`src/rtl/sine_period_detector.sv`:
```
// Period / peak-to-peak / amplitude detector for offset-binary tone samples.
// Uses midscale rising crossings with hysteresis, and reports lock and loss of signal.
module sine_period_detector #(
    parameter int DATA_WIDTH = 12,
    parameter int MIDSCALE   = 2048,
    parameter int HYST       = 16,
    parameter int CNT_WIDTH  = 16,
    parameter int LOCK_COUNT = 4,
    parameter int PERIOD_TOL = 2
) (
    input  logic                  i_clk,
    input  logic                  i_rst_n,
    input  logic [DATA_WIDTH-1:0] i_sample,
    input  logic                  i_sample_valid,
    output logic [CNT_WIDTH-1:0]  o_period,
    output logic [DATA_WIDTH-1:0] o_max,
    output logic [DATA_WIDTH-1:0] o_min,
    output logic [DATA_WIDTH-1:0] o_amplitude,
    output logic                  o_meas_valid,
    output logic                  o_locked,
    output logic                  o_timeout
);

    localparam logic [1:0] S_INIT = 2'd0;
    localparam logic [1:0] S_NEG  = 2'd1;
    localparam logic [1:0] S_MEAS = 2'd2;

    localparam logic [DATA_WIDTH-1:0] LVL_HI = DATA_WIDTH'(MIDSCALE + HYST);
    localparam logic [DATA_WIDTH-1:0] LVL_LO = DATA_WIDTH'(MIDSCALE - HYST);
    localparam logic [CNT_WIDTH-1:0]  CNT_MAX = '1;
    localparam int MW = $clog2(LOCK_COUNT + 1);
    localparam logic [MW-1:0] MATCH_MAX = MW'(LOCK_COUNT);
    localparam logic [MW-1:0] MATCH_PRE = MW'(LOCK_COUNT - 1);

    logic [1:0]            r_state;
    logic                  r_pos;
    logic [CNT_WIDTH-1:0]  r_cnt;
    logic [DATA_WIDTH-1:0] r_run_max;
    logic [DATA_WIDTH-1:0] r_run_min;
    logic                  r_seeded;
    logic [MW-1:0]         r_match;
    logic [CNT_WIDTH-1:0]  r_period;
    logic [DATA_WIDTH-1:0] r_max;
    logic [DATA_WIDTH-1:0] r_min;
    logic [DATA_WIDTH-1:0] r_amp;
    logic                  r_meas_valid;
    logic                  r_locked;
    logic                  r_timeout;

    logic                  w_hi;
    logic                  w_lo;
    logic                  w_rise;
    logic                  w_event;
    logic                  w_tmo;
    logic                  w_match;
    logic [CNT_WIDTH-1:0]  w_cnt_inc;
    logic [CNT_WIDTH-1:0]  w_diff;
    logic [DATA_WIDTH-1:0] w_span;

    assign w_hi      = (i_sample >= LVL_HI);
    assign w_lo      = (i_sample <= LVL_LO);
    assign w_rise    = ~r_pos & w_hi;
    // INIT advances on the first low sample; NEG and MEASURE advance on rising crossings
    assign w_event   = (r_state == S_INIT) ? w_lo : w_rise;
    assign w_cnt_inc = r_cnt + 1'b1;
    assign w_tmo     = (w_cnt_inc == CNT_MAX);
    assign w_diff    = (w_cnt_inc >= r_period) ? (w_cnt_inc - r_period) : (r_period - w_cnt_inc);
    assign w_match   = (w_diff <= CNT_WIDTH'(PERIOD_TOL));
    assign w_span    = r_run_max - r_run_min;

    always_ff @(posedge i_clk or negedge i_rst_n) begin
        if (!i_rst_n) begin
            r_state      <= S_INIT;
            r_pos        <= 1'b0;
            r_cnt        <= '0;
            r_run_max    <= '0;
            r_run_min    <= '0;
            r_seeded     <= 1'b0;
            r_match      <= '0;
            r_period     <= '0;
            r_max        <= '0;
            r_min        <= '0;
            r_amp        <= '0;
            r_meas_valid <= 1'b0;
            r_locked     <= 1'b0;
            r_timeout    <= 1'b0;
        end else begin
            r_meas_valid <= 1'b0;
            r_timeout    <= 1'b0;
            if (i_sample_valid) begin
                if (w_hi) begin
                    r_pos <= 1'b1;
                end else if (w_lo) begin
                    r_pos <= 1'b0;
                end
                if (w_event) begin
                    case (r_state)
                        S_INIT: begin
                            r_state <= S_NEG;
                            r_cnt   <= '0;
                        end
                        S_NEG: begin
                            r_state   <= S_MEAS;
                            r_cnt     <= '0;
                            r_run_max <= i_sample;
                            r_run_min <= i_sample;
                            r_seeded  <= 1'b0;
                        end
                        S_MEAS: begin
                            r_period     <= w_cnt_inc;
                            r_max        <= r_run_max;
                            r_min        <= r_run_min;
                            r_amp        <= w_span >> 1;
                            r_meas_valid <= 1'b1;
                            r_cnt        <= '0;
                            r_run_max    <= i_sample;
                            r_run_min    <= i_sample;
                            r_seeded     <= 1'b1;
                            // r_period still holds the previous period here
                            if (r_seeded) begin
                                if (w_match) begin
                                    if (r_match != MATCH_MAX) r_match <= r_match + 1'b1;
                                    if (r_match >= MATCH_PRE) r_locked <= 1'b1;
                                end else begin
                                    r_match  <= '0;
                                    r_locked <= 1'b0;
                                end
                            end
                        end
                        default: r_state <= S_INIT;
                    endcase
                end else if (w_tmo) begin
                    r_timeout <= 1'b1;
                    r_state   <= S_INIT;
                    r_cnt     <= '0;
                    r_match   <= '0;
                    r_locked  <= 1'b0;
                end else begin
                    r_cnt <= w_cnt_inc;
                    if (r_state == S_MEAS) begin
                        if (i_sample > r_run_max) r_run_max <= i_sample;
                        if (i_sample < r_run_min) r_run_min <= i_sample;
                    end
                end
            end
        end
    end

    assign o_period     = r_period;
    assign o_max        = r_max;
    assign o_min        = r_min;
    assign o_amplitude  = r_amp;
    assign o_meas_valid = r_meas_valid;
    assign o_locked     = r_locked;
    assign o_timeout    = r_timeout;

endmodule

```
`config.mk`:
```
export PLATFORM = asap7
export DESIGN_NAME = sine_period_detector
export DESIGN_NICKNAME = d
export VERILOG_FILES = /design/src/rtl/sine_period_detector.sv
export SDC_FILE = /design/constraint.sdc
export NUM_CORES = 1
export LEC_CHECK = 0
export ABC_AREA = 1
export BUFFER_PORTS_ARGS = -buffer_cell BUFx2_ASAP7_75t_R
export CAP_MARGIN = 20
export CORE_UTILIZATION = 55
export CORNER = TC
export CTS_CLUSTER_SIZE = 16
export DETAILED_ROUTE_END_ITERATION = 6
export GPL_TIMING_DRIVEN = 0
export PLACE_DENSITY_LB_ADDON = 0.1
export SYNTH_ARGS = -nofsm -noshare
export SYNTH_HDL_FRONTEND = slang
export SYNTH_SLANG_ARGS = --single-unit
```
`constraint.sdc`:
```
# times in ps, capacitances in fF
create_clock -name i_clk -period 555 [get_ports i_clk]
set_input_delay 138.75 -clock i_clk [delete_from_list [all_inputs] [get_ports i_clk]]
set_output_delay 138.75 -clock i_clk [all_outputs]
set_load 5 [all_outputs]
```
## Word level (Yosys, flattened, before mapping)

Cells that the tools add are included.

- Add/subtract/negate cells: 5
- Order comparisons: 7
- Equality and inequality tests: 12
- Multiplexer cells: 38
- Bitwise operators: 2
- Reductions and logical operators: 18

Operator list:

| cell | number |
|---|---|
| two-way mux 12 bit | 9 |
| two-way mux 16 bit | 4 |
| subtractor 16 bit | 2 |
| AND reduction 5 bit | 4 |
| two-way mux 3 bit | 6 |
| adder 16 x 1 -> 16 bit, second input constant | 1 |
| equality test 16 bit, second input constant | 1 |
| greater-or-equal comparator 16 bit | 1 |
| less-or-equal comparator 16 x 2 -> 1 bit, second input constant | 1 |
| two-way mux 1 bit | 15 |
| greater-or-equal comparator 12 bit, second input constant | 1 |
| > comparator 12 bit | 1 |
| less-or-equal comparator 12 x 11 -> 1 bit, second input constant | 1 |
| < comparator 12 bit | 1 |
| nonzero test 2 bit | 6 |
| subtractor 12 bit | 1 |
| != test 2 bit, second input constant | 5 |
| AND reduction 3 bit | 3 |
| != test 3 x 2 -> 1 bit, second input constant | 2 |
| case mux 2 bit (3 select lines) | 1 |
| two-way mux 2 bit | 2 |
| AND reduction 2 bit | 2 |
| adder 3 x 1 -> 3 bit, second input constant | 1 |
| greater-or-equal comparator 3 x 2 -> 1 bit, second input constant | 1 |
| 10 further kinds | 10 |

- Register bits after elaboration: 101
- Bits of input ports: 15
- Output and inout bits: 55
- Logic and storage cells: 96

## Logic depth before layout (Yosys ltp)

Gate-level depths: netlist of the first run.

- Word-level depth: 8
- Gate-level depth with buffers: 20
- Mapped depth without buffers: 19

## Worst setup path before layout of the first run

OpenSTA, ideal clock, no wires.

- Kind: input to register
- From: in i_sample[11]
- To: reg r_run_max[0]
- Setup time: 18.8 ps
- Arrival time: 474.4 ps
- Data required time: 536.2 ps
- Setup slack: 61.8 ps
- Cell stages on the path: 13
- Buffers on the path: 2
- Path through: BUFx2 -> AND2x2 -> OR3x1 -> AO21x1 -> INVx1 -> AND4x1 -> INVx1 -> OR5x1 -> OR3x1 -> AO21x1 -> NAND2x1 -> BUFx2 -> OA21x2

- Longest elaborated chain between the ends: 5
- Elaborated cells on any way between the ends: 11
- Classes of those cells: 3 x order compare; 2 x eq/ne; 2 x mux; 1 x bitwise; 3 x reduce/logical

RTL lines:

| element | line | text |
|---|---|---|
| start: declaration | 13 | `input logic [DATA_WIDTH-1:0] i_sample,` |
| greater-or-equal comparator 12 bit | 60 | `assign w_hi = (i_sample >= LVL_HI);` |
| AND 1 bit | 62 | `assign w_rise = ~r_pos & w_hi;` |
| two-way mux 1 bit | 64 | `assign w_event = (r_state == S_INIT) ? w_lo : w_rise;` |
| != test 2 bit (no source line) / nonzero test 2 bit (equally long branches) | -- |  |
| AND reduction 5 bit (no source line) | -- |  |
| end signal: assignment | 105 | `r_run_max <= i_sample;` |
| end signal: assignment | 116 | `r_run_max <= i_sample;` |
| end signal: assignment | 141 | `if (i_sample > r_run_max) r_run_max <= i_sample;` |
| end: declaration | 38 | `logic [DATA_WIDTH-1:0] r_run_max;` |

Several ways; a longest one is shown, not always the timed one.
A chain may end at the register's enable or synchronous reset.

## Worst setup path after layout of the first run

- From: reg r_cnt[0]
- To: reg r_run_max[9]

- Longest elaborated chain between the ends: 4

RTL lines:

| element | line | text |
|---|---|---|
| start: declaration | 37 | `logic [CNT_WIDTH-1:0] r_cnt;` |
| start signal: assignment | 139 | `r_cnt <= w_cnt_inc;` |
| adder 16 x 1 -> 16 bit | 65 | `assign w_cnt_inc = r_cnt + 1'b1;` |
| equality test 16 bit | 66 | `assign w_tmo = (w_cnt_inc == CNT_MAX);` |
| != test 2 bit (no source line) | -- |  |
| AND reduction 5 bit (no source line) | -- |  |

No other way between the ends.

==> results of run 1 <==
worst reg2reg max path, stage delays in order, from the launching register on:
cell and delay, ps:
DFFASRHQNx1 63, BUFx6f 27, NOR2x2 32, NAND2x2 34, NOR2x2 26, NAND2x1 26
NAND2x1 18, OR5x1 44, NOR2x1 14, AND4x1 36, AO21x2 32, AOI211x1 44
NAND2x2 46, BUFx2 45, OA21x2 32
area by class of cell:
class / count / share of cell area
well taps: 108 / 0.0231
flip-flops and latches: 101 / 0.280
multi-input cells: 675 / 0.535
plain buffers: 29 / 0.0164
tie cells: 102 / 0.0327
repair buffers: 67 / 0.0406
clock buffers: 13 / 0.00961
inverters: 187 / 0.0602
clock inverters: 3 / 0.00181
what timing repair did:
item / in CTS / in global routing
gates resized for setup: 0 / 1
hold buffers: 0 / 0
endpoints found under the hold margin: 0 / 0
setup buffers: 0 / 2
setup endpoints to repair: 0 / 12
cell usage after synthesis, types with 2 or more instances:
library cell    n
NOR2x1        134
OAI22x1         5
NAND2x2        12
OAI21x1        60
NOR2x2         17
OA21x2         28
OR5x1           2
AND3x1          8
NAND2x1       118
AOI21x1        46
AND4x1          5
AO22x1         10
MAJx2           9
NAND3x1        21
AOI22x1         3
OA211x2         2
AO32x1          7
AND2x2         18
AOI211x1        4
INVx1         185
NOR3x1         10
DFFASRHQNx1   101
AO221x1         2
XOR2x2         33
AO21x1         90
FAx1            7
XOR2x1          2
XNOR2x2         6
OR4x1           3
BUFx2          26
OR3x1           7
report_power, final:
group / switching (mW) / leakage (nW) / internal [mW]
clock: 0.0710 / 1.80 / 0.0431
combinational: 0.529 / 79.6 / 0.378
sequential: 0.0903 / 18.1 / 0.321
how the worst min path moves through the flow:
stage | startpoint | end | depth (start not counted)
after global routing | o_amplitude[5] | o_amplitude[5] | 1
after global placement | o_amplitude[6] | o_amplitude[6] | 1
final | o_amplitude[5] | o_amplitude[5] | 1
after CTS | o_amplitude[6] | o_amplitude[6] | 1
after detailed placement | o_amplitude[6] | o_amplitude[6] | 1
after floorplan | o_amplitude[6] | o_amplitude[6] | 1
cell families (layout without fill, tap and decap cells):
kind of cell             after synthesis  after routing  synth area share
other                                  2            102          0.000718
AND/OR/NAND/NOR                      359            359             0.295
XOR/XNOR                              41             41            0.0542
AO/OA/AOI/OAI                        259            259             0.229
buffers and inverters                216            299            0.0859
adder cells (fa/ha/maj)               16             16            0.0214
flip-flops                           101            101             0.314
routing by layer:
metal | track usage | share of wire | up-vias
M7 | 0 | 0 | -
M3 | 0.235 | 0.54 | 401
M4 | 0.0163 | 0.067 | 64
M5 | 0.0217 | 0.022 | 0
M6 | 0 | 0 | 0
M1 | - | - | 3386
M2 | 0.239 | 0.37 | 4796
stage by stage:
stage / hold slack, ps / instance area, um^2
2_1_floorplan: 54.8 / 126
3_3_place_gp: 57.1 / 134
3_5_place_dp: 57.4 / 135
4_1_cts: 56.2 / 136
5_1_grt: 57.2 / 137
6_report: 55.9 / 137
registers in the layout, indices dropped and copies added (netlist names):
name / flops
r_state: 2
o_meas_valid: 1
r_match: 3
o_period: 16
o_amplitude: 11
o_min: 12
o_max: 12
o_locked: 1
o_timeout: 1
r_cnt: 16
r_seeded: 1
r_pos: 1
r_run_min: 12
r_run_max: 12
==> impl_metrics.ini, run 1 <==
[run_status]
status = finished, final reports clean

[clock_tree]
clk-insertion-delay-late_ps = 67
cts_max_path_buffers = 2
cts_tree = done
path_clk_slew_ps = 30
cts_buffers = 9
cts-root-buf = BUFx4
cts-htree-levels = 3
clkSinkCount = 101

[worst_setup_path]
reg2reg_from = r_cnt[0]
crit_arrival_ps = 586
cp_num_buf_inv = 2
required_ps = 605
cp_cell_sequence = BUFx6f > NOR2x2 > NAND2x2 > NOR2x2 > NAND2x1 > NAND2x1 > OR5x1 > NOR2x1 > AND4x1 > AO21x2 > AOI211x1 > NAND2x2 > BUFx2 > OA21x2
worst_path_max_delay_cell = DFFASRHQNx1
timing.rr.end = r_run_max[9]
crit_path_end_kind = flop
crit_cells = 14
setup.worst_path.class = reg2reg
start_kind = flop
crit_path_start = r_cnt[0]
cp_slowest_stage_delay_ps = 63
crit_fanout = 10
path_delay_family = simple AND/OR/NAND/NOR gates
critical_path.endpoint = r_run_max[9]
r2r_slack_ps = 19
reg2reg_depth = 14

[layout]
multi_input_area_um2 = 73.1
fin_util = 0.631
num_antenna_cells = 0
nNetsFinal = 1194
fillers = 1269
layout-drive-gt1-share = 0.208
area_growth_pct = 12.0
final_common_cell = INVx1
layout_common_cells = INVx1 (185), NOR2x1 (134), NAND2x1 (117), DFFASRHQNx1 (101), TIEHIx1 (101)
seqCellArea_um2 = 38.3
fin_cells = 1285

[routing]
dr.pass1.iters = 4
drtIter0Drc = 190
vias_per_cell = 6.73
detail-route-antenna-nets = 0
wl_m4_um = 161
wl_m2_um = 888
wire_per_inst_um = 1.87
drt_wl_total_um = 2400
dr_wl_m3_um = 1300
via_count = 8647
drc = 0

[timing]
worstMarginPinSlew_ps = 93.2
slew_headroom = 0.709
setup_viol = 0
slew_viol_final = 0
fin_setup_tns_ps = 0
post-route-period-util = 0.966
fmax_mhz = 1870
hold_viol = 0
clock_skew_ps = 5.23
final.min_clock_period_ps = 536
rsz0062_at_grt = false
setup_slack_ps = 19.1

[global_route]
grt_max_degree = 40
groute.usage.overall = 0.106
grt_pass1_vias = 7939
grt_overflow = 0
grt_pass1_wl_um = 3910

[die]
core_area_um2 = 217
dieArea_um2 = 285
rows = 54
boundaryPins = 70
initial_utilization = 0.563
die-width_um = 16.9
die_h_um = 16.9

[synthesis]
synth-seq-area-share = 0.314
synth_area_leaders = DFFASRHQNx1 (31%), NOR2x1 (9.6%), NAND2x1 (8.5%)
syn_avg_cell_area_um2 = 0.123
synth_warnings = 1
syn_area_um2 = 122
synth_top_area_frac = 0.314
netlist.top_cell.by_area = DFFASRHQNx1
synth_top_flop_cell = DFFASRHQNx1
synth_cells = 994
async_reset_ff_frac = 1.00
synth_seq_cells = 101
synth_cell_types = 44

[pwr]
vdd_drop_max_v = 0.00305
finalPower_mw = 1.43
leakage_nw = 99.5
powerDensity_nw_per_um2 = 10500

[placement]
portBuffers = 63
dp_hpwl_um = 1980
pre_cts_slack_ps = 5.95
gp_congestion = 0.565
dp_cells = 1267

[job]
drv_cap = 0

[hold_path]
hp-class = reg2reg
Power figures use the tool's default switching activity.
==> run 2, diff against run 1 <==
MAX_ROUTING_LAYER = M5   (was unset)
clock period = 450 ps   (was 555 ps; I/O delays follow)
==> impl_metrics.ini, run 2 (synthesized netlist as in run 1, its figures left out) <==
[pwr]
powerDensity_nw_per_um2 = 13000
leakage_nw = 117
vdd_drop_max_v = 0.00390

[layout]
layout-drive-gt1-share = 0.274
fin_cells = 1338
final_common_cell = INVx1
layout_common_cells = INVx1 (178), NOR2x1 (129), DFFASRHQNx1 (101), TIEHIx1 (101), NAND2x1 (98)
num_antenna_cells = 0
nNetsFinal = 1247
area_growth_pct = 19.4

[timing]
setup_slack_ps = -48.4
fmax_mhz = 2010
whs_ps = 40.6
rsz0062_at_grt = true
post-route-period-util = 1.11
slew_headroom = 0.768
slew_viol_final = 0
final.min_clock_period_ps = 498
clock_skew_ps = 4.99
hold_viol = 0
setup_viol = 38
worstMarginPinSlew_ps = 74.2

[worst_setup_path]
r2r_slack_ps = -48
crit_arrival_ps = 550
cp_cell_sequence = BUFx6f > NOR2x2 > NAND2x2 > NOR2x2 > BUFx3 > AOI21x1 > OAI21x1 > NAND2x2 > BUFx3 > NAND2x2 > NOR2x2 > AOI21x1 > OA21x2 > NAND3x1 > AOI21x1 > NAND2x2 > OAI21x1 > NAND3x1 > NAND2x2
crit_fanout = 7
cp_slowest_stage_delay_ps = 65
cpMostUsedCell = NAND2x2
required_ps = 502
cp_num_buf_inv = 3
setup.worst_path.class = reg2reg
timing.rr.end = r_match[1]
path_delay_family = simple AND/OR/NAND/NOR gates
reg2reg_from = r_cnt[0]
reg2reg_depth = 19
worst_path_max_delay_cell = DFFASRHQNx1
crit_path_end_kind = flop
start_kind = flop

[routing]
vias_per_cell = 6.70
wl_m4_um = 155
wl_m2_um = 930
drt_wl_total_um = 2530
dr.pass1.iters = 3
via_count = 8960
dr_wl_m3_um = 1390
drc = 0
drtIter0Drc = 170
wire_per_inst_um = 1.89
detail-route-antenna-nets = 0

[clock_tree]
clk-insertion-delay-late_ps = 68
path_clk_slew_ps = 31
cts_buffers = 9
cts-hold-fix-buffers = 0
cts-root-buf = BUFx4
clkSinkCount = 101
cts_tree = done
cts-htree-levels = 3
cts_max_path_buffers = 2

[placement]
pre_cts_slack_ps = -79.3
portBuffers = 63
gp_congestion = 0.619
dp_hpwl_um = 2010
dp_cells = 1267

[hold_path]
hp-class = in2async

[run_status]
status = finished, violations left
failed_checks = negative setup slack

[global_route]
grt_pass1_wl_um = 4030
grt_pass1_vias = 8236
groute.usage.overall = 0.143
grt_max_degree = 45
grt_overflow = 0

[die]
rows = 54
core_area_um2 = 217
die-width_um = 16.9
boundaryPins = 70
die_h_um = 16.9
initial_utilization = 0.563
dieArea_um2 = 285

[job]
drv_cap = 0
==> run 2: worst max-delay path by stage <==
stage	from	to	slack [ps]	depth (start not counted)
after global routing	r_cnt[0]	r_match[1]	-70	20
after floorplan	r_cnt[2]	r_match[1]	-32	18
final	r_cnt[0]	r_match[1]	-48	19
after CTS	r_cnt[0]	r_match[1]	-49	20
after detailed placement	r_cnt[2]	r_run_max[9]	-79	13
after global placement	r_cnt[2]	r_run_max[9]	-78	13
==> run 2: through the flow <==
stage | area [um^2] | power, mW | util | setup TNS, ps
finish | 146 | 1.89 | 0.672 | -1013
detailed placement | 135 | 1.64 | 0.625 | -1875
floorplan | 127 | 1.46 | - | -405
global route | 146 | 1.96 | 0.672 | -1667
CTS | 143 | 1.86 | 0.662 | -930
global placement | 134 | 1.63 | 0.621 | -1828
==> run 2: what timing repair did <==
action | 4_1_cts | 5_1_grt
pin swaps | 34 | 25
resized for setup | 36 | 35
gates cloned | 4 | 1
setup buffers | 44 | 8
setup endpoints to repair | 41 | 48
==> run 2: layer usage <==
| layer | share of wire | track usage | vias up |
|---|---|---|---|
| M4 | 0.061 | 0.0153 | 67 |
| M6 | 0 | - | 0 |
| M3 | 0.55 | 0.246 | 406 |
| M1 | - | - | 3494 |
| M7 | 0 | - | - |
| M5 | 0.023 | 0.0209 | 0 |
| M2 | 0.37 | 0.246 | 4993 |
==> run 2: layout make-up <==
class	count	area, um^2
plain buffers	29	2.74
clock buffers	11	1.33
clock inverters	5	0.685
fillers	1233	71.0
inverters	187	8.37
multi-input cells	675	75.0
flip-flops and latches	101	38.3
well taps	108	3.15
tie cells	102	4.46
repair buffers	120	11.5
==> run 2: power breakdown <==
group | internal (mW) | switching [mW]
registers | 0.395 | 0.109
clock network | 0.0614 | 0.0950
logic | 0.535 | 0.690
